The PDK used here is ASAP7 with modified .lib files: the timing, capacitance and power values were changed, while the .lef, .gds and wire RC files are unchanged. All results below are for the modified .lib, and differ from what the original PDK gives.

===== src/rtl/three_phase_deadtime.sv =====
// Three-phase complementary gate driver: per-phase OFF/DEAD/HIGH/LOW FSM with dead-time, min on-time, enable and latched fault.
// Outputs decode registered state only; a phase change reaches the opposite gate DT_CYCLES edges after the active gate drops.
module three_phase_deadtime #(
  parameter int DT_CYCLES = 8,
  parameter int MIN_ON    = 4,
  parameter int CNT_BW    = 8
) (
  input  logic       clk,
  input  logic       rst,
  input  logic       enable,
  input  logic       fault,
  input  logic       fault_clr,
  input  logic       phaseA,
  input  logic       phaseB,
  input  logic       phaseC,
  output logic [2:0] gate_hi,
  output logic [2:0] gate_lo,
  output logic       fault_latched,
  output logic       running
);

  localparam logic [1:0] ST_OFF  = 2'd0;
  localparam logic [1:0] ST_DEAD = 2'd1;
  localparam logic [1:0] ST_HIGH = 2'd2;
  localparam logic [1:0] ST_LOW  = 2'd3;

  localparam logic [CNT_BW-1:0] DT_LOAD  = CNT_BW'(DT_CYCLES - 1);
  localparam logic [CNT_BW-1:0] MIN_LOAD = CNT_BW'(MIN_ON - 1);
  localparam logic [CNT_BW-1:0] CNT_ONE  = CNT_BW'(1);

  logic [2:0][1:0]        state_q, state_d;
  logic [2:0][CNT_BW-1:0] cnt_q, cnt_d;
  logic                   fault_latched_q, fault_latched_d;
  logic                   running_q, running_d;
  logic                   go;
  logic                   all_on;
  logic [2:0]             tgt;

  always_comb begin
    go      = enable & ~fault_latched_q & ~fault;
    tgt     = {phaseC, phaseB, phaseA};
    state_d = state_q;
    cnt_d   = cnt_q;
    all_on  = 1'b1;
    for (int i = 0; i < 3; i++) begin
      if (!go) begin
        state_d[i] = ST_OFF;
        cnt_d[i]   = '0;
      end else begin
        case (state_q[i])
          ST_OFF: begin
            state_d[i] = ST_DEAD;
            cnt_d[i]   = DT_LOAD;
          end
          ST_DEAD: begin
            // Destination is chosen from the input seen on the last dead cycle.
            if (cnt_q[i] != '0) begin
              cnt_d[i] = cnt_q[i] - CNT_ONE;
            end else begin
              state_d[i] = tgt[i] ? ST_HIGH : ST_LOW;
              cnt_d[i]   = MIN_LOAD;
            end
          end
          ST_HIGH: begin
            if (cnt_q[i] != '0) begin
              cnt_d[i] = cnt_q[i] - CNT_ONE;
            end else if (!tgt[i]) begin
              state_d[i] = ST_DEAD;
              cnt_d[i]   = DT_LOAD;
            end
          end
          ST_LOW: begin
            if (cnt_q[i] != '0) begin
              cnt_d[i] = cnt_q[i] - CNT_ONE;
            end else if (tgt[i]) begin
              state_d[i] = ST_DEAD;
              cnt_d[i]   = DT_LOAD;
            end
          end
        endcase
      end
      if (!(state_d[i] == ST_HIGH || state_d[i] == ST_LOW)) all_on = 1'b0;
    end
    // Fault dominates a simultaneous clear.
    fault_latched_d = fault | (fault_latched_q & ~fault_clr);
    running_d       = go & all_on;
  end

  always_ff @(posedge clk) begin
    if (rst) begin
      state_q         <= {3{ST_OFF}};
      cnt_q           <= '0;
      fault_latched_q <= 1'b0;
      running_q       <= 1'b0;
    end else begin
      state_q         <= state_d;
      cnt_q           <= cnt_d;
      fault_latched_q <= fault_latched_d;
      running_q       <= running_d;
    end
  end

  always_comb begin
    for (int i = 0; i < 3; i++) begin
      gate_hi[i] = (state_q[i] == ST_HIGH);
      gate_lo[i] = (state_q[i] == ST_LOW);
    end
  end

  assign fault_latched = fault_latched_q;
  assign running       = running_q;

endmodule

===== config.mk =====
export PLATFORM = asap7
export DESIGN_NAME = three_phase_deadtime
export DESIGN_NICKNAME = d
export VERILOG_FILES = /design/src/rtl/three_phase_deadtime.sv
export SDC_FILE = /design/constraint.sdc
export NUM_CORES = 1
export LEC_CHECK = 0
export BUFFER_PORTS_ARGS = -buffer_cell BUFx2_ASAP7_75t_R
export CAP_MARGIN = 30
export CORE_AREA = 1 1 8 9.9
export CORNER = TC
export DETAILED_ROUTE_END_ITERATION = 7
export DIE_AREA = 0 0 9 10.9
export PLACE_DENSITY = 0.76
export SKIP_LAST_GASP = 1
export SLEW_MARGIN = 25
export SYNTH_ARGS = -nofsm -noshare
export SYNTH_HDL_FRONTEND = slang
export SYNTH_SLANG_ARGS = --single-unit
export TC_NLDM_LIB_FILES = /design/modified/asap7sc7p5t_AO_RVT_TT_nldm_211120.lib /design/modified/asap7sc7p5t_INVBUF_RVT_TT_nldm_220122.lib /design/modified/asap7sc7p5t_OA_RVT_TT_nldm_211120.lib /design/modified/asap7sc7p5t_SIMPLE_RVT_TT_nldm_211120.lib /design/modified/asap7sc7p5t_SEQ_RVT_TT_nldm_220123.lib

===== constraint.sdc =====
# times in ps, capacitances in fF
create_clock -name clk -period 560 [get_ports clk]
set_input_delay 56 -clock clk [delete_from_list [all_inputs] [get_ports clk]]
set_output_delay 56 -clock clk [all_outputs]
set_load 10 [all_outputs]

===== asap7_excerpts/config.mk =====
# Some lines of asap7/config.mk
# The design's config.mk overrides what is set with ?=.
export DONT_USE_CELLS          = *x1p*_ASAP7* *xp*_ASAP7*
export DONT_USE_CELLS          += SDF* ICG*
export PLACE_DENSITY ?= 0.60
export MIN_ROUTING_LAYER       ?= M2
export MIN_CLK_ROUTING_LAYER   ?= M4
export MAX_ROUTING_LAYER       ?= M7

===== asap7_excerpts/tech.lef =====
# Some lines of asap7/lef/asap7_tech_1x_201209.lef
LAYER M2
  TYPE ROUTING ;
  DIRECTION HORIZONTAL ;
  WIDTH 0.018 ;
  PITCH 0.045 0.036 ;
END M2
LAYER M3
  TYPE ROUTING ;
  DIRECTION VERTICAL ;
  PITCH 0.036 ;
  WIDTH 0.018 ;
END M3
LAYER M4
  TYPE ROUTING ;
  DIRECTION HORIZONTAL ;
  PITCH 0.048 ;
  WIDTH 0.024 ;
END M4
LAYER M5
  TYPE ROUTING ;
  DIRECTION VERTICAL ;
  PITCH 0.048 ;
  WIDTH 0.024 ;
END M5
LAYER M6
  TYPE ROUTING ;
  DIRECTION HORIZONTAL ;
  PITCH 0.064 ;
  WIDTH 0.032 ;
END M6
LAYER M7
  TYPE ROUTING ;
  DIRECTION VERTICAL ;
  PITCH 0.064 ;
  WIDTH 0.032 ;
  TYPE ROUTING ;
  DIRECTION VERTICAL ;
END M7
# Some lines of asap7/lef/asap7sc7p5t_28_R_1x_220121a.lef
SITE asap7sc7p5t
  CLASS CORE ;
  SIZE 0.054 BY 0.270 ;
END asap7sc7p5t

===== asap7_excerpts/setRC.tcl =====
# Some lines of asap7/setRC.tcl
# Resistance in kohm and capacitance in fF, per um of wire. Final timing uses extracted values instead.
set_layer_rc -layer M2 -resistance 4.62311E-02 -capacitance 1.84542E-01
set_layer_rc -layer M3 -resistance 3.63251E-02 -capacitance 1.53955E-01
set_layer_rc -layer M4 -resistance 2.03083E-02 -capacitance 1.89434E-01
set_layer_rc -layer M5 -resistance 1.93005E-02 -capacitance 1.71593E-01
set_layer_rc -layer M6 -resistance 1.18619E-02 -capacitance 1.76146E-01
set_layer_rc -layer M7 -resistance 1.25311E-02 -capacitance 1.47030E-01
set_wire_rc -signal -resistance 3.23151E-02 -capacitance 1.73323E-01
set_wire_rc -clock -resistance 5.13971E-02 -capacitance 1.44549E-01

===== asap7_excerpts/modified/cells.lib =====
/* Modified .lib (not the original ASAP7 values) */
/* An excerpt, not the whole library; the values are the modified ones that the flow read. Cells:
   for some kinds of gate, the type with the most instances after synthesis of run 1. Some cells of
   the worst setup path after synthesis of run 1 are included. Some of that path's arcs have their
   delay table, with only the index points near the path's slews and loads. Of an arc's conditions,
   only those that set its delay on the path are kept. Further tables are examples, with their first
   few index points only. Units and nominal conditions, the same in each file, are given once. Other
   cells, attributes and tables are omitted. */
/* /design/modified/asap7sc7p5t_AO_RVT_TT_nldm_211120.lib (modified) */
library (asap7sc7p5t_AO_RVT_TT_nldm_211120) {
  delay_model : table_lookup;
  capacitive_load_unit (1,ff);
  leakage_power_unit : "1pW";
  time_unit : "1ps";
  voltage_unit : "1V";
  nom_voltage : 0.7;
  lu_table_template (delay_template_7x7_x1) {
    variable_1 : input_net_transition;
    variable_2 : total_output_net_capacitance;
  }
  cell (AO21x1_ASAP7_75t_R) {
    area : 0.08748;
    leakage_power () {
      value : 118.906;
    }
    pin (Y) {
      direction : output;
      function : "(A1 * A2) + (B)";
    }
    pin (A1) {
      direction : input;
      capacitance : 0.511543;
      rise_capacitance : 0.511543;
      fall_capacitance : 0.503681;
    }
    pin (A2) {
      direction : input;
      capacitance : 0.524418;
      rise_capacitance : 0.524418;
      fall_capacitance : 0.524041;
    }
    pin (B) {
      direction : input;
      capacitance : 0.525078;
      rise_capacitance : 0.519349;
      fall_capacitance : 0.525078;
    }
  }
  cell (AO22x2_ASAP7_75t_R) {
    area : 0.1458;
    pin (Y) {
      direction : output;
      function : "(A1 * A2) + (B1 * B2)";
      timing () {
        related_pin : "A2";
        timing_sense : positive_unate;
        timing_type : combinational;
        when : "(A1 * !B1 * B2)";
        cell_rise (delay_template_7x7_x1) {
          index_1 ("5, 10, 20, 40");
          index_2 ("1.44, 2.88, 5.76");
          values ( \
            "32.3602, 37.9055, 47.364", \
            "34.5528, 40.0909, 49.5577", \
            "39.3687, 44.8926, 54.3488", \
            "47.7643, 53.3481, 62.8301" \
          );
        }
      }
    }
    pin (A1) {
      direction : input;
      capacitance : 0.469378;
      rise_capacitance : 0.469378;
      fall_capacitance : 0.468416;
    }
    pin (A2) {
      direction : input;
      capacitance : 0.513984;
      rise_capacitance : 0.507947;
      fall_capacitance : 0.513984;
    }
    pin (B1) {
      direction : input;
      capacitance : 0.50242;
      rise_capacitance : 0.50242;
      fall_capacitance : 0.494724;
    }
    pin (B2) {
      direction : input;
      capacitance : 0.5381;
      rise_capacitance : 0.538072;
      fall_capacitance : 0.5381;
    }
  }
  cell (AO32x1_ASAP7_75t_R) {
    area : 0.11664;
    pin (Y) {
      direction : output;
      function : "(A1 * A2 * A3) + (B1 * B2)";
      timing () {
        related_pin : "A2";
        timing_sense : positive_unate;
        timing_type : combinational;
        when : "(A1 * A3 * B1 * !B2)";
        cell_rise (delay_template_7x7_x1) {
          index_1 ("20, 40");
          index_2 ("0.72, 1.44");
          values ( \
            "37.9569, 43.4036", \
            "43.9798, 49.5358" \
          );
        }
      }
    }
    pin (A1) {
      direction : input;
      capacitance : 0.462207;
      rise_capacitance : 0.45863;
      fall_capacitance : 0.462207;
    }
    pin (A2) {
      direction : input;
      capacitance : 0.383522;
      rise_capacitance : 0.383522;
      fall_capacitance : 0.380127;
    }
    pin (A3) {
      direction : input;
      capacitance : 0.428101;
      rise_capacitance : 0.428101;
      fall_capacitance : 0.424167;
    }
    pin (B1) {
      direction : input;
      capacitance : 0.407607;
      rise_capacitance : 0.407607;
      fall_capacitance : 0.407594;
    }
    pin (B2) {
      direction : input;
      capacitance : 0.369042;
      rise_capacitance : 0.369042;
      fall_capacitance : 0.363836;
    }
  }
}
/* /design/modified/asap7sc7p5t_INVBUF_RVT_TT_nldm_220122.lib (modified) */
library (asap7sc7p5t_INVBUF_RVT_TT_nldm_211120) {
  lu_table_template (delay_template_7x7_x1) {
    variable_1 : input_net_transition;
    variable_2 : total_output_net_capacitance;
  }
  cell (BUFx2_ASAP7_75t_R) {
    area : 0.0729;
    leakage_power () {
      value : 234.653;
    }
    pin (Y) {
      direction : output;
      function : "A";
      timing () {
        related_pin : "A";
        timing_sense : positive_unate;
        timing_type : combinational;
        cell_rise (delay_template_7x7_x1) {
          index_1 ("5, 10, 20");
          index_2 ("1.44, 2.88, 5.76");
          values ( \
            "15.5966, 18.6502, 24.1528", \
            "17.2338, 20.2232, 25.8266", \
            "20.209, 23.2187, 28.6969" \
          );
        }
      }
    }
    pin (A) {
      direction : input;
      capacitance : 0.619764;
      rise_capacitance : 0.619764;
      fall_capacitance : 0.619707;
    }
  }
  cell (INVx1_ASAP7_75t_R) {
    area : 0.04374;
    leakage_power () {
      value : 60.3674;
    }
    pin (Y) {
      direction : output;
      function : "!A";
      timing () {
        related_pin : "A";
        timing_sense : negative_unate;
        timing_type : combinational;
        cell_rise (delay_template_7x7_x1) {
          index_1 ("5, 10");
          index_2 ("0.72, 1.44, 2.88");
          values ( \
            "10.4298, 14.8603, 23.519", \
            "13.136, 17.54, 26.1425" \
          );
        }
      }
    }
    pin (A) {
      direction : input;
      capacitance : 0.582732;
      rise_capacitance : 0.582732;
      fall_capacitance : 0.582468;
    }
  }
}
/* /design/modified/asap7sc7p5t_OA_RVT_TT_nldm_211120.lib (modified) */
library (asap7sc7p5t_OA_RVT_TT_nldm_211120) {
  lu_table_template (delay_template_7x7_x1) {
    variable_1 : input_net_transition;
    variable_2 : total_output_net_capacitance;
  }
  cell (OA21x2_ASAP7_75t_R) {
    area : 0.10206;
    leakage_power () {
      value : 243.616;
    }
    pin (Y) {
      direction : output;
      function : "(A1 * B) + (A2 * B)";
      timing () {
        related_pin : "A1";
        timing_sense : positive_unate;
        timing_type : combinational;
        cell_rise (delay_template_7x7_x1) {
          index_1 ("5, 10, 20");
          index_2 ("1.44, 2.88");
          values ( \
            "22.297, 26.1955", \
            "23.9047, 27.8005", \
            "27.404, 31.2406" \
          );
        }
      }
    }
    pin (A1) {
      direction : input;
      capacitance : 0.504762;
      rise_capacitance : 0.497902;
      fall_capacitance : 0.504762;
    }
    pin (A2) {
      direction : input;
      capacitance : 0.532251;
      rise_capacitance : 0.531371;
      fall_capacitance : 0.532251;
    }
    pin (B) {
      direction : input;
      capacitance : 0.521115;
      rise_capacitance : 0.521115;
      fall_capacitance : 0.514251;
    }
  }
}
/* /design/modified/asap7sc7p5t_SIMPLE_RVT_TT_nldm_211120.lib (modified) */
library (asap7sc7p5t_SIMPLE_RVT_TT_nldm_211120) {
  lu_table_template (delay_template_7x7_x1) {
    variable_1 : input_net_transition;
    variable_2 : total_output_net_capacitance;
  }
  power_lut_template (power_template_7x7_x1) {
    variable_1 : input_transition_time;
    variable_2 : total_output_net_capacitance;
  }
  cell (AND2x2_ASAP7_75t_R) {
    area : 0.08748;
    leakage_power () {
      value : 188.73;
    }
    pin (Y) {
      direction : output;
      function : "(A * B)";
      internal_power () {
        related_pin : "B";
        rise_power (power_template_7x7_x1) {
          index_1 ("5, 10, 20");
          index_2 ("1.44, 2.88");
          values ( \
            "0.155836, 0.162891", \
            "0.152826, 0.159804", \
            "0.147404, 0.151454" \
          );
        }
      }
    }
    pin (A) {
      direction : input;
      capacitance : 0.517159;
      rise_capacitance : 0.517159;
      fall_capacitance : 0.50301;
    }
    pin (B) {
      direction : input;
      capacitance : 0.563165;
      rise_capacitance : 0.562847;
      fall_capacitance : 0.563165;
    }
  }
  cell (AND4x2_ASAP7_75t_R) {
    area : 0.11664;
    pin (Y) {
      direction : output;
      function : "(A * B * C * D)";
      timing () {
        related_pin : "D";
        timing_sense : positive_unate;
        timing_type : combinational;
        cell_rise (delay_template_7x7_x1) {
          index_1 ("10, 20");
          index_2 ("1.44, 2.88, 5.76");
          values ( \
            "38.2692, 43.1876, 51.1603", \
            "39.9119, 44.841, 52.8176" \
          );
        }
      }
    }
    pin (A) {
      direction : input;
      capacitance : 0.635689;
      rise_capacitance : 0.634653;
      fall_capacitance : 0.635689;
    }
    pin (B) {
      direction : input;
      capacitance : 0.589736;
      rise_capacitance : 0.589736;
      fall_capacitance : 0.578038;
    }
    pin (C) {
      direction : input;
      capacitance : 0.587091;
      rise_capacitance : 0.587091;
      fall_capacitance : 0.573984;
    }
    pin (D) {
      direction : input;
      capacitance : 0.605423;
      rise_capacitance : 0.605423;
      fall_capacitance : 0.591847;
    }
  }
  cell (AND5x2_ASAP7_75t_R) {
    area : 0.2916;
    pin (Y) {
      direction : output;
      function : "(A * B * C * D * E)";
      timing () {
        related_pin : "C";
        timing_sense : positive_unate;
        timing_type : combinational;
        cell_rise (delay_template_7x7_x1) {
          index_1 ("40, 80");
          index_2 ("5.76, 11.52");
          values ( \
            "57.2279, 70.8778", \
            "63.5669, 77.5211" \
          );
        }
      }
    }
    pin (A) {
      direction : input;
      capacitance : 1.06723;
      rise_capacitance : 1.06097;
      fall_capacitance : 1.06723;
    }
    pin (B) {
      direction : input;
      capacitance : 1.0154;
      rise_capacitance : 1.0154;
      fall_capacitance : 0.978869;
    }
    pin (C) {
      direction : input;
      capacitance : 1.04627;
      rise_capacitance : 1.04627;
      fall_capacitance : 1.00903;
    }
    pin (D) {
      direction : input;
      capacitance : 1.01395;
      rise_capacitance : 1.01395;
      fall_capacitance : 0.970148;
    }
    pin (E) {
      direction : input;
      capacitance : 1.00038;
      rise_capacitance : 1.00038;
      fall_capacitance : 0.95829;
    }
  }
  cell (NAND2x1_ASAP7_75t_R) {
    area : 0.08748;
    leakage_power () {
      value : 123.168;
    }
    pin (Y) {
      direction : output;
      function : "(!A) + (!B)";
      timing () {
        related_pin : "A";
        timing_sense : negative_unate;
        timing_type : combinational;
        cell_rise (delay_template_7x7_x1) {
          index_1 ("5, 10, 20");
          index_2 ("0.72, 1.44");
          values ( \
            "9.02808, 11.6069", \
            "10.5205, 13.184", \
            "13.7031, 16.3164" \
          );
        }
      }
    }
    pin (A) {
      direction : input;
      capacitance : 0.782245;
      rise_capacitance : 0.782245;
      fall_capacitance : 0.753637;
    }
    pin (B) {
      direction : input;
      capacitance : 0.782361;
      rise_capacitance : 0.781186;
      fall_capacitance : 0.782361;
    }
  }
  cell (NOR2x1_ASAP7_75t_R) {
    area : 0.08748;
    leakage_power () {
      value : 73.0359;
    }
    pin (Y) {
      direction : output;
      function : "(!A * !B)";
      timing () {
        related_pin : "A";
        timing_sense : negative_unate;
        timing_type : combinational;
        cell_rise (delay_template_7x7_x1) {
          index_1 ("5, 10, 20");
          index_2 ("0.72, 1.44");
          values ( \
            "11.2054, 14.5927", \
            "13.0207, 16.4348", \
            "15.903, 19.702" \
          );
        }
      }
      internal_power () {
        related_pin : "B";
        rise_power (power_template_7x7_x1) {
          index_1 ("5, 10, 20");
          index_2 ("0.72, 1.44");
          values ( \
            "0.189307, 0.193017", \
            "0.183305, 0.189014", \
            "0.179185, 0.182226" \
          );
        }
      }
    }
    pin (A) {
      direction : input;
      capacitance : 0.971319;
      rise_capacitance : 0.934831;
      fall_capacitance : 0.971319;
    }
    pin (B) {
      direction : input;
      capacitance : 0.986665;
      rise_capacitance : 0.986665;
      fall_capacitance : 0.984269;
    }
  }
  cell (OR3x1_ASAP7_75t_R) {
    area : 0.08748;
    leakage_power () {
      value : 96.8108;
    }
    pin (Y) {
      direction : output;
      function : "(A) + (B) + (C)";
      timing () {
        related_pin : "A";
        timing_sense : positive_unate;
        timing_type : combinational;
        cell_rise (delay_template_7x7_x1) {
          index_1 ("5, 10");
          index_2 ("0.72, 1.44, 2.88");
          values ( \
            "13.8369, 17.0196, 23.0679", \
            "15.5796, 18.7563, 24.8142" \
          );
        }
      }
    }
    pin (A) {
      direction : input;
      capacitance : 0.573764;
      rise_capacitance : 0.573764;
      fall_capacitance : 0.57173;
    }
    pin (B) {
      direction : input;
      capacitance : 0.53647;
      rise_capacitance : 0.525491;
      fall_capacitance : 0.53647;
    }
    pin (C) {
      direction : input;
      capacitance : 0.536748;
      rise_capacitance : 0.524744;
      fall_capacitance : 0.536748;
    }
  }
  cell (XNOR2x2_ASAP7_75t_R) {
    area : 0.16038;
    leakage_power () {
      value : 257.825;
    }
    pin (Y) {
      direction : output;
      function : "(A * B) + (!A * !B)";
      timing () {
        related_pin : "A";
        timing_sense : positive_unate;
        timing_type : combinational;
        when : "B";
        cell_rise (delay_template_7x7_x1) {
          index_1 ("5, 10, 20");
          index_2 ("1.44, 2.88");
          values ( \
            "25.0254, 29.2488", \
            "26.3449, 30.5677", \
            "28.914, 33.1229" \
          );
        }
      }
    }
    pin (A) {
      direction : input;
      capacitance : 0.84621;
      rise_capacitance : 0.842502;
      fall_capacitance : 0.84621;
    }
    pin (B) {
      direction : input;
      capacitance : 0.818103;
      rise_capacitance : 0.818103;
      fall_capacitance : 0.72712;
    }
  }
}
/* /design/modified/asap7sc7p5t_SEQ_RVT_TT_nldm_220123.lib (modified) */
library (asap7sc7p5t_SEQ_RVT_TT_nldm_220123) {
  lu_table_template (delay_template_7x7) {
    variable_1 : input_net_transition;
    variable_2 : total_output_net_capacitance;
  }
  power_lut_template (passive_power_template_7x1) {
    variable_1 : input_transition_time;
  }
  cell (DFFHQNx1_ASAP7_75t_R) {
    area : 0.2916;
    leakage_power () {
      value : 268.792;
    }
    pin (QN) {
      direction : output;
      function : "IQN";
      timing () {
        related_pin : "CLK";
        timing_sense : non_unate;
        timing_type : rising_edge;
        cell_rise (delay_template_7x7) {
          index_1 ("5, 10, 20");
          index_2 ("2.88, 5.76, 11.52");
          values ( \
            "54.9193, 67.1623, 88.9062", \
            "56.5136, 68.7549, 90.4989", \
            "59.5117, 71.754, 93.4978" \
          );
        }
      }
    }
    pin (CLK) {
      direction : input;
      capacitance : 0.50322;
      rise_capacitance : 0.502935;
      fall_capacitance : 0.50322;
      internal_power () {
        when : "(!D * !QN)";
        fall_power (passive_power_template_7x1) {
          index_1 ("5, 10, 20");
          values ( \
            "0.614006, 0.610333, 0.604021" \
          );
        }
      }
    }
    pin (D) {
      direction : input;
      capacitance : 0.592351;
      rise_capacitance : 0.592351;
      fall_capacitance : 0.589048;
    }
    ff (IQN,IQNN) {
      clocked_on : "CLK";
      next_state : "!D";
    }
  }
}

Results with the modified .lib:
# Word-level counts from Yosys, hierarchy flattened

Index checks and enable logic that the tools add are counted.
W data, S select, Z words.

Add/subtract/negate cells: 3
Equal/unequal tests: 21
Mux-type cells: 45
Bitwise logic cells: 9
Reductions and logical operators: 13

Operators with widths:

| kind                  | count |
|---|---|
| $mux W8               | 15 |
| $pmux W8 S4           | 3 |
| $mux W2               | 18 |
| $eq A2 B2 Y1 const B  | 12 |
| $pmux W2 S4           | 3 |
| $reduce_bool A8 Y1    | 3 |
| $sub A8 B1 Y8 const B | 3 |
| $ne A3 B2 Y1 const B  | 6 |
| $eq A2 B1 Y1 const B  | 3 |
| $logic_not A2 Y1      | 3 |
| $mux W1               | 6 |
| $reduce_and A2 Y1     | 3 |
| $and A1 B1 Y1         | 4 |
| $not A1 Y1            | 4 |
| $logic_or A1 B1 Y1    | 3 |
| $reduce_or A2 Y1      | 1 |
| $or A1 B1 Y1          | 1 |

Register bits: 32
Input bits: 8
Output and inout bits: 8
Word-level logic and storage cells: 99

# Depth between registers and ports, before layout

Gate-level depths: netlist of run 1.

Depth in word-level cells: 10
Mapped depth: 6

# Worst setup path after synthesis of run 1

Ideal clock, no wire load.

Kind: register to register
Start: register cnt_q[17] (netlist name)
End: register running_q, in the netlist running
Library setup time: 18.9 ps
Arrival time: 231.0 ps
Data required time: 541.1 ps
Slack: 310.0 ps
Cell stages (with the launch flop): 5
Buffers on the path: 0
Clock period less this slack: 250.0 ps
Cell sequence: DFFHQNx1 AND5x2 AO32x1 AO22x2 AND4x2

Longest elaborated chain between the ends: 8

Ends and longest elaborated chain:

| item                              | line       | text |
|---|---|---|
| start: declaration                | 32         | `logic [2:0][CNT_BW-1:0] cnt_q, cnt_d;` |
| start signal: assignment          | 97         | `cnt_q <= cnt_d;` |
| $reduce_bool A8 Y1 *              | 57, 65, 73 |  |
| $mux W2, on equally long branches | 73, 57, 65 |  |
| $pmux W2 S4 *                     | 50         | `case (state_q[i])` |
| $mux W2 *                         | 46         | `if (!go) begin` |
| $eq A2 B2 Y1                      | 82         | `if (!(state_d[i] == ST_HIGH \|\| state_d[i] == ST_LOW)) all_on = 1'b0;` |
| $logic_or A1 B1 Y1 *              | 82         |  |
| $mux W1 *                         | 82         |  |
| $and A1 B1 Y1 *                   | 86         | `running_d = go & all_on;` |
| end signal: assignment            | 99         | `running_q <= running_d;` |
| end: declaration                  | 34         | `logic running_q, running_d;` |

Mark *: on every way between the ends. The rest lies on a longest branch, timed or not.
A chain may end at the register's enable or synchronous reset.

# Worst setup path after layout of run 1

Start: register state_q[3] (netlist name)
End: output port gate_hi[1]

Longest elaborated chain between the ends: 1

Ends and longest elaborated chain:

| item                     | line | text |
|---|---|---|
| start: declaration       | 31   | `logic [2:0][1:0] state_q, state_d;` |
| start signal: assignment | 91   | `state_q <= {3{ST_OFF}};` |
| start signal: assignment | 96   | `state_q <= state_d;` |
| $eq A2 B2 Y1             | 105  | `gate_hi[i] = (state_q[i] == ST_HIGH);` |
| end: declaration         | 16   | `output logic [2:0] gate_hi,` |

Every way passes these cells.

# The excerpt's cells in the synthesized netlist of run 1

Instances and area:

| cell type                     | count | area of all instances (sq um) |
|---|---|---|
| DFFHQNx1                      | 32    | 9.331 |
| INVx1                         | 24    | 1.050 |
| AND2x2                        | 16    | 1.400 |
| NOR2x1                        | 16    | 1.400 |
| NAND2x1                       | 14    | 1.225 |
| OA21x2                        | 11    | 1.123 |
| BUFx2                         | 11    | 0.802 |
| XNOR2x2                       | 6     | 0.962 |
| AO21x1                        | 5     | 0.437 |
| OR3x1                         | 5     | 0.437 |
| AND5x2                        | 3     | 0.875 |
| AND4x2                        | 2     | 0.233 |
| AO32x1                        | 2     | 0.233 |
| AO22x2                        | 1     | 0.146 |
| types not in the excerpt (18) | 62    | 6.998 |
| all cells                     | 210   | 26.652 |

# Worst setup path after synthesis of run 1, arc by arc

Ideal clock, no wire load.

Kind: register to register
Launch clock arrival: 0.0 ps

Arcs:

| cell type | timing arc | edges        | input slew (ps) | load capacitance (fF) | arc delay (ps) |
|---|---|---|---|---|---|
| DFFHQNx1  | CLK -> QN  | rise -> rise | 0.0             | 4.65                  | 60.9 |
| AND5x2    | C -> Y     | rise -> rise | 47.5            | 4.81                  | 56.2 |
| AO32x1    | A2 -> Y    | rise -> rise | 32.7            | 0.51                  | 40.1 |
| AO22x2    | A2 -> Y    | rise -> rise | 18.1            | 1.17                  | 37.4 |
| AND4x2    | D -> Y     | rise -> rise | 16.8            | 0.59                  | 36.5 |

Arrival time: 231.0 ps
Data required time: 541.1 ps
Slack: 310.0 ps

Results with the modified .lib:
==> results of run 1 <==
-- per-layer routing --
metal,GRT usage,wire length (µm),vias up
M1,-,-,739
M2,0.123,173,948
M3,0.106,196,48
M4,0.0238,29,12
M5,0.0157,8,0
M6,0,0,0
M7,0,0,-
-- logic make-up (layout without fill, tap and decap cells) --
group,after synthesis,after routing,share of synthesized area
and+or+nand+nor,92,92,0.347
AOI/OAI and AO/OA,42,42,0.188
buffers and inverters,38,48,0.0793
DFF,32,32,0.350
xor gates and xnor gates,6,6,0.0361
-- sequential cells by signal, summed over array words and instances (netlist names) --
name / flops
cnt_q: 24
fault_latched: 1
running: 1
state_q: 6
-- area by class of cell --
| cell class | instances | area, µm² |
|---|---|---|
| Clock buffer | 7 | 0.714 |
| Fill cell | 307 | 30.7 |
| Inverter | 26 | 1.22 |
| Multi-Input combinational cell | 140 | 15.2 |
| Sequential cell | 32 | 9.33 |
| Tap cell | 64 | 1.87 |
| Timing Repair Buffer | 15 | 1.09 |
-- worst min-delay path by stage --
stage                     depth (start not counted)  slack, ps                        to              startpoint
after floorplan                                   1         58    cnt_q[23]$_SDFFE_PP0P_  cnt_q[23]$_SDFFE_PP0P_
after global placement                            1         60    cnt_q[23]$_SDFFE_PP0P_  cnt_q[23]$_SDFFE_PP0P_
after detailed placement                          2         61    cnt_q[15]$_SDFFE_PP0P_  cnt_q[15]$_SDFFE_PP0P_
after CTS                                         2         32  fault_latched$_SDFF_PP0_                   fault
after global routing                              2         30  fault_latched$_SDFF_PP0_                   fault
final                                             2         33  fault_latched$_SDFF_PP0_                   fault
-- power by group through the flow --
stage	Sequential [mW]	Clock, mW	Combinational, mW
after floorplan	0.0785	0	0.0185
after global placement	0.0792	0	0.0202
after detailed placement	0.0793	0	0.0203
after CTS	0.0761	0.0427	0.0204
after global routing	0.0763	0.0449	0.0214
final	0.0761	0.0420	0.0204
-- critical path: stages (launching register included) --
cell      delay [ps]
DFFHQNx1          73
INVx1             49
AND2x2            40
BUFx2             33
-- stage by stage --
stage	hold WS (ps)	cell area, µm²
2_1_floorplan	57.6	26.7
3_3_place_gp	59.6	28.7
3_5_place_dp	61.2	28.7
4_1_cts	32.1	29.4
5_1_grt	30.2	29.4
6_report	32.7	29.4
-- cell usage in the layout, fill, tap and decap left out, drive strengths merged --
cell,count
NAND3,4
OAI21,5
OA21,11
AO211,1
OR3,5
AND2,16
OR2,1
AO31,1
AND3,16
AO32,2
OA211,7
AO22,2
XNOR2,6
OR4,4
OA22,1
INV,26
NAND2,14
DFFHQN,32
AND4,12
AO21,6
BUF,22
NOR2,16
AOI21,4
AND5,4
AOI211,2
==> results.md, run 1 <==
* DRT Pass-1 Iters at 3
* Die ar. at 98.1 µm²
* Final Instance Count excl. Fillers at 284
* Die Span X at 9 µm
* DRC viols at 0
* Max-slew headroom at 0.684
* Library cells used by synthesis at 32
* Share of cells above drive strength 1 at 0.341
* Post-cts sizing count at 0
* Post-route core utilization at 0.489
* CP Class: register to output pin
* CTS buffer count at 5
* # port buffers at 15
* Layout area overhead at 10.4%
* Worst-skew pair later-pin latency at 47 ps
* Post-CTS setup buffer count at 0
* Fraction of registers with async set/reset at 0
* Worst setup SP type: register
* Root Driver: BUFx2
* Slew Limit Fails at 0
* Hold crit path type: primary input to register
* Worst slack, placed at 300 ps
* Drt wl/cell at 1.43 µm
* Num rows at 32
* Total grt overflow at 0
* Ports at 16
* Net Count, Synth at 218
* Worst setup path start: state_q[3]$_SDFF_PP0_
* Combinational share of power at 0.147
* Reg2Reg Depth at 4
* Worst Skew at 3.78 ps
* # clock sinks at 32
* Ranking of synthesized cells by area: DFFHQNx1, AND2x2, AND3x1, NOR2x1, NAND2x1
* Psw at 35.5 µW
* Final period utilization at 0.537
* Max Clk Rate at 3330 MHz
* Clk slew on worst S/H paths at 27 ps
* Vias at 1747
* Switching share of power at 0.256
* Synth Area per Inst at 0.127 µm²
* NumNets Final at 228
* Clock power frac at 0.303
* Ant diodes at 0
* Worst Path Arrival at 244 ps
* CP Capture Point: gate_hi[1]
* Reg power frac at 0.550
* Hpwl dp at 308 µm
* 1st-iter DRT viols at 32
* Seq/Total Area, Yosys at 0.350
* GRT Util Overall at 0.0548
* Status: finished, final reports clean
* Mapped Area at 26.7 µm²
* R2R Setup Slk at 301 ps
* Final Critical Period at 300 ps
* Final wirelength at 407 µm
* First-pass GRT wire length at 705 µm
* Crit path required time at 504 ps
* Pwr dens at 4700 nW/µm²
* Synth cell count leaders: DFFHQNx1, INVx1, AND2x2, AND3x1, NOR2x1
* LEAKAGE at 32.1 nW
* Core footprint at 60.2 µm²
* Least-Margin Pin Slew at 101 ps
* H-tree Lvls at 2
* Unrepaired setup endpoints after global routing: no
* Setup TNS at 0 ps
* Final setup vio count at 0
* Final Hold Vio Count at 0
* Initial core utilization at 0.443
* Worst r2r src: cnt_q[1]$_SDFFE_PP0P_
* Setup ws final at 260 ps
* Cells after Synth at 210
* Worst-path fanout max at 6
* Ys Warns at 1
* Ys flop type: DFFHQNx1
* Flops & latches, synth at 32
* Routed Antenna Nets at 0
* Max VDD drop at 1.01 mV
* Crit. End Element: output pin
* Die height at 10.9 µm
* Top cell type's share of synthesized area at 0.350
* Pint at 103 µW
* Max Cap Viol at 0
* Hold_buf cts at 0
* Pin count of the biggest net entering global routing at 15
* Post-synth top area cell: DFFHQNx1
* Most common cell in the netlist: DFFHQNx1
* CTS tree: done
* Clock buffer depth at 2
* Tot Pwr at 138 µW
* Dpl cells at 277
* R2r endpoint: running$_SDFF_PP0_
* RD Place Congestion at 0.545
* Via density at 6.15
* Number of global-route vias before repair at 1665
No activity file was read; power rests on OpenSTA's default activity.
==> run 2, diff against run 1 <==
--- a/config.mk
+++ b/config.mk
@@ -11,7 +11,7 @@
 export CORNER = TC
 export DETAILED_ROUTE_END_ITERATION = 7
 export DIE_AREA = 0 0 9 10.9
-export PLACE_DENSITY = 0.76
+export PLACE_DENSITY = 0.78
 export SKIP_LAST_GASP = 1
 export SLEW_MARGIN = 25
 export SYNTH_ARGS = -nofsm -noshare
==> constraint.sdc (replaced) <==
# times in ps, capacitances in fF
create_clock -name clk -period 270 [get_ports clk]
set_input_delay 27 -clock clk [delete_from_list [all_inputs] [get_ports clk]]
set_output_delay 27 -clock clk [all_outputs]
set_load 10 [all_outputs]
Results with the modified .lib:
==> results.md, run 2 (synthesized netlist as in run 1, its figures left out) <==
* Slew Limit Fails at 0
* Regs by FF count: cnt_q: 24 flops, state_q: 6 flops
* CP delay by family, top: flip-flops
* Worst-path fanout max at 6
* Max-slew headroom at 0.772
* Final Hold Vio Count at 0
* Hold Path Origin: phaseB
* Max VDD drop at 2.13 mV
* Crit-path slowest cell: DFFHQNx1
* Ant diodes at 0
* Max Cap Viol at 0
* Max Clk Rate at 3840 MHz
* Layout area overhead at 14.4%
* Status: finished, final reports clean
* Vias at 1819
* Worst r2r src: cnt_q[10]$_SDFFE_PP0P_
* Largest reg by FF count: cnt_q
* Hold crit path type: primary input to register
* Setup TNS at 0 ps
* WHS at 5.75 ps
* Die height at 10.9 µm
* DRC viols at 0
* 1st-iter DRT viols at 38
* Ports at 16
* Core footprint at 60.2 µm²
* DRT Pass-1 Iters at 3
* Crit path required time at 243 ps
* Initial core utilization at 0.443
* Commonest non-fill, non-tap cell in the layout: DFFHQNx1
* Commonest non-fill, non-tap cells in the layout: DFFHQNx1, INVx1, BUFx2
* Share of cells above drive strength 1 at 0.382
* Least-Margin Pin Slew at 72.9 ps
* GRT Util Overall at 0.0593
* RD Place Congestion at 0.542
* Pin count of the biggest net entering global routing at 11
* Reg2Reg Depth at 4
* Drt wl/cell at 1.49 µm
* Die ar. at 98.1 µm²
* CP Class: register to output pin
* Clk slew on worst S/H paths at 30 ps
* Crit. End Element: output pin
* Total grt overflow at 0
* H-tree Lvls at 2
* Unrepaired setup endpoints after global routing: no
* Multi-input gate area at 15.2 µm²
* Pwr dens at 9510 nW/µm²
* Final Critical Period at 260 ps
* Hpwl dp at 340 µm
* # port buffers at 15
* CTS buffer count at 5
* Routed Antenna Nets at 0
* Critical path's largest stage delay at 77 ps
* Hold Crit Endpoint: state_q[2]$_SDFF_PP0_
* Clock buffer depth at 2
* Root Driver: BUFx2
* Reg area at 9.33 µm²
* Final period utilization at 0.964
* R2r endpoint: running$_SDFF_PP0_
* # clock sinks at 32
* Via density at 6.12
* Critical path cell sequence: INVx2 > AND2x2 > BUFx2
* Largest register FFs at 24
* CTS tree: done
* Final wirelength at 443 µm
* Final setup vio count at 0
* Critical path buffer and inverter count at 2
* Filler Cell Count at 331
* R2R Setup Slk at 28 ps
* NumNets Final at 240
* Worst-skew pair later-pin latency at 48 ps
* WHS Path Cells at 3
* Post-CTS setup buffer count at 0
* Number of global-route vias before repair at 1716
* Worst Path Arrival at 233 ps
* Worst setup SP type: register
* First-pass GRT wire length at 748 µm
* LEAKAGE at 35.5 nW
* Die Span X at 9 µm
* Num rows at 32
* Worst Skew at 3.98 ps
-- run 2: cell type report --
type                       count  area share
inverter                      26      0.0411
tap                           64      0.0612
timing repair buffer          27      0.0698
clock inverter                 2     0.00430
multi-input combinational    140       0.499
sequential                    32       0.306
clock buffer                   6      0.0187
-- run 2: worst max path at each step --
stage / slack [ps] / end / cells after the start / start
detailed placement: 28 / running$_SDFF_PP0_ / 4 / cnt_q[10]$_SDFFE_PP0P_
CTS: 6 / gate_hi[0] / 3 / state_q[1]$_SDFF_PP0_
global placement: 31 / running$_SDFF_PP0_ / 4 / cnt_q[10]$_SDFFE_PP0P_
finish: 10 / gate_hi[1] / 3 / state_q[3]$_SDFF_PP0_
global route: 0.8 / gate_hi[1] / 3 / state_q[3]$_SDFF_PP0_
floorplan: 20 / running$_SDFF_PP0_ / 4 / cnt_q[17]$_SDFFE_PP0P_
-- run 2: worst register-to-register path, stage by stage (launching register included) --
cell and delay [ps]:
DFFHQNx1 66, AND5x2 56, AO31x2 35, AO22x1 36, AND4x2 38
-- run 2: power by group --
part	total, mW	switching [mW]	internal (mW)	leakage, nW
Sequential	0.157	0.00386	0.153	8.25
Combinational	0.0471	0.0234	0.0237	25.9
Clock	0.0863	0.0521	0.0342	1.27
-- run 2: per-layer routing --
layer | GRT usage | vias up | routed length, µm
M5 | 0.0195 | 0 | 8
M3 | 0.114 | 66 | 219
M4 | 0.0220 | 9 | 32
M2 | 0.135 | 980 | 182
M1 | - | 764 | -
M6 | 0 | 0 | 0
M7 | 0 | - | 0
-- run 2: metrics by stage --
step	total power [mW]	area, µm²	setup slack [ps]	instances	util
5_1_grt	0.298	30.5	0.761	297	0.507
3_5_place_dp	0.210	29.7	28.4	288	0.493
6_report	0.290	30.5	9.63	297	0.507
4_1_cts	0.291	30.4	5.87	296	0.505
3_3_place_gp	0.209	29.7	31.3	288	0.493
2_1_floorplan	0.201	26.7	20.0	210	-
-- run 2: what timing repair did --
| item | CTS | global route |
|---|---|---|
| hold buffers | 0 | 1 |
| setup endpoints to repair | 1 | 1 |
| resized for setup | 1 | 1 |
| endpoints found under the hold margin | 0 | 1 |
| cloned | 0 | 0 |
==> run 3, diff against run 2 <==
--- a/config.mk
+++ b/config.mk
@@ -5,13 +5,15 @@
 export SDC_FILE = /design/constraint.sdc
 export NUM_CORES = 1
 export LEC_CHECK = 0
+export ABC_AREA = 1
 export BUFFER_PORTS_ARGS = -buffer_cell BUFx2_ASAP7_75t_R
 export CAP_MARGIN = 30
-export CORE_AREA = 1 1 8 9.9
+export CORE_AREA = 1 1 8.3 10.3
 export CORNER = TC
 export DETAILED_ROUTE_END_ITERATION = 7
-export DIE_AREA = 0 0 9 10.9
-export PLACE_DENSITY = 0.78
+export DIE_AREA = 0 0 9.3 11.3
+export PLACE_DENSITY = 0.79
+export SETUP_SLACK_MARGIN = 2.0
 export SKIP_LAST_GASP = 1
 export SLEW_MARGIN = 25
 export SYNTH_ARGS = -nofsm -noshare
Results with the modified .lib:
==> results.md, run 3 <==
* Vias at 1750
* Root Driver: BUFx2
* DRC viols at 0
* Top cell type's share of synthesized area at 0.316
* Die Span X at 9.30 µm
* Post-CTS setup buffer count at 0
* Routed Antenna Nets at 0
* WHS at 5.68 ps
* Post-synth top area cell: DFFHQNx1
* Max Clk Rate at 4070 MHz
* Filler Cell Count at 356
* Max VDD drop at 1.80 mV
* Commonest non-fill, non-tap cell in the layout: NAND2x1
* DP Area at 32.2 µm²
* Regs by FF count: cnt_q: 24 flops, state_q: 6 flops
* CP Class: register to output pin
* Worst-skew pair later-pin latency at 46 ps
* Final Hold Vio Count at 0
* Clock buffer depth at 2
* Unrepaired setup endpoints after global routing: no
* Worst Path Arrival at 219 ps
* Die ar. at 105 µm²
* Fraction of registers with async set/reset at 0
* Worst-path fanout max at 5
* GRT Util Overall at 0.0528
* Most common cell in the netlist: NAND2x1
* R2r endpoint: cnt_q[13]$_SDFFE_PP0P_
* Hold Path Origin: fault
* Total grt overflow at 0
* Crit path required time at 243 ps
* Status: finished, final reports clean
* Worst slack, placed at 32.3 ps
* LEAKAGE at 34.5 nW
* Ports at 16
* Pin count of the biggest net entering global routing at 18
* H-tree Lvls at 2
* Hold crit path type: primary input to register
* Final instance area at 32.7 µm²
* Die height at 11.3 µm
* Layout area overhead at 10.6%
* Setup ws final at 24.3 ps
* CTS tree: done
* Max Cap Viol at 0
* Pwr dens at 7960 nW/µm²
* Least-Margin Pin Slew at 61.7 ps
* Library cells used by synthesis at 29
* NumNets Final at 267
* Max-slew headroom at 0.807
* CTS buffer count at 5
* Slew Limit Fails at 0
* 1st-iter DRT viols at 15
* Final setup vio count at 0
* Hold Crit Endpoint: fault_latched$_SDFF_PP0_
* Ys flop type: DFFHQNx1
* Largest register FFs at 24
* Num rows at 34
* Initial core utilization at 0.445
* First-pass GRT wire length at 722 µm
* Ant diodes at 0
* Crit. End Element: output pin
* Share of cells above drive strength 1 at 0.304
* Hpwl dp at 336 µm
* Post-route core utilization at 0.492
* Mapped Area at 29.6 µm²
* Via density at 5.38
* Worst r2r src: fault_latched$_SDFF_PP0_
* Core footprint at 66.4 µm²
* Flops & latches, synth at 32
* Drt wl/cell at 1.25 µm
* R2R Setup Slk at 33 ps
* Ranking of synthesized cells by area: DFFHQNx1, NAND2x1, NAND3x1, NOR2x1, INVx1
* DRT Pass-1 Iters at 2
* Setup TNS at 0 ps
* # clock sinks at 32
* Seq/Total Area, Yosys at 0.316
* Commonest non-fill, non-tap cells in the layout: NAND2x1, DFFHQNx1, INVx1
* Worst setup SP type: register
* Largest reg by FF count: cnt_q
* WHS Path Cells at 2
* # port buffers at 15
* Ys Warns at 1
* Final period utilization at 0.910
* Final Critical Period at 246 ps
* Clk slew on worst S/H paths at 25 ps
* Worst Skew at 3.33 ps
* Synth Area per Inst at 0.123 µm²
* Net Count, Synth at 249
* Final wirelength at 406 µm
* Number of global-route vias before repair at 1811
* Synth cell count leaders: NAND2x1, DFFHQNx1, INVx1, NOR2x1, INVx2
* Reg2Reg Depth at 6
* RD Place Congestion at 0.491
* Cells after Synth at 241
-- run 3: routing by layer --
metal | global-route usage | share of wire | vias to the layer above | routed length (µm)
M2 | 0.0983 | 0.39 | 920 | 157
M5 | 0.0262 | 0.044 | 0 | 18
M7 | 0 | 0 | - | 0
M3 | 0.117 | 0.53 | 38 | 215
M6 | 0 | 0 | 0 | 0
M4 | 0.0148 | 0.037 | 17 | 15
M1 | - | - | 775 | -
-- run 3: kinds of logic (layout without fill, tap and decap cells) --
logic type	Yosys count	after routing	synth area share
simple gates	112	112	0.405
xor+xnor	9	9	0.0488
compound gates	34	34	0.131
buf+inv	54	70	0.0997
flops	32	32	0.316
-- run 3: worst max path at each step --
stage / from / endpoint / slack [ps] / cells past startpoint
finish: state_q[1]$_SDFF_PP0_ / gate_hi[0] / 24 / 4
floorplan: state_q[0]$_SDFF_PP0_ / cnt_q[2]$_SDFFE_PP0P_ / 14 / 8
global placement: fault_latched$_SDFF_PP0_ / cnt_q[13]$_SDFFE_PP0P_ / 37 / 6
global route: state_q[1]$_SDFF_PP0_ / gate_hi[0] / 12 / 4
CTS: state_q[1]$_SDFF_PP0_ / gate_hi[0] / 10 / 4
detailed placement: state_q[1]$_SDFF_PP0_ / cnt_q[2]$_SDFFE_PP0P_ / 32 / 8
-- run 3: per-stage QoR --
step / cells / total power [mW]
floorplan: 241 / 0.200
global placement: 319 / 0.205
detailed placement: 319 / 0.205
CTS: 325 / 0.262
global route: 325 / 0.268
finish: 325 / 0.260
-- run 3: area by class of cell --
| type | count | area, µm² | area share |
|---|---|---|---|
| inverter | 48 | 2.46 | 0.0754 |
| sequential | 32 | 9.33 | 0.286 |
| multi-input combinational | 155 | 17.3 | 0.529 |
| clock buffer | 5 | 0.365 | 0.0112 |
| tap | 68 | 1.98 | 0.0607 |
| timing repair buffer | 17 | 1.25 | 0.0384 |
-- run 3: power by group --
part	total [mW]	internal, mW	switching [mW]
sequential	0.156	0.152	0.00341
clock	0.0609	0.0174	0.0435
combinational	0.0435	0.0181	0.0254
-- run 3: worst max-delay path: stages, from the launching register on --
cell and delay, ps:
DFFHQNx1 69, INVx2 29, NAND2x1 22, INVx1 17, BUFx2 35
-- run 3: what timing repair did --
action,4_1_cts,5_1_grt
endpoints found under the setup margin,0,1
hold endpoints to repair,1,0
hold buffers,1,0
resized for setup,0,1
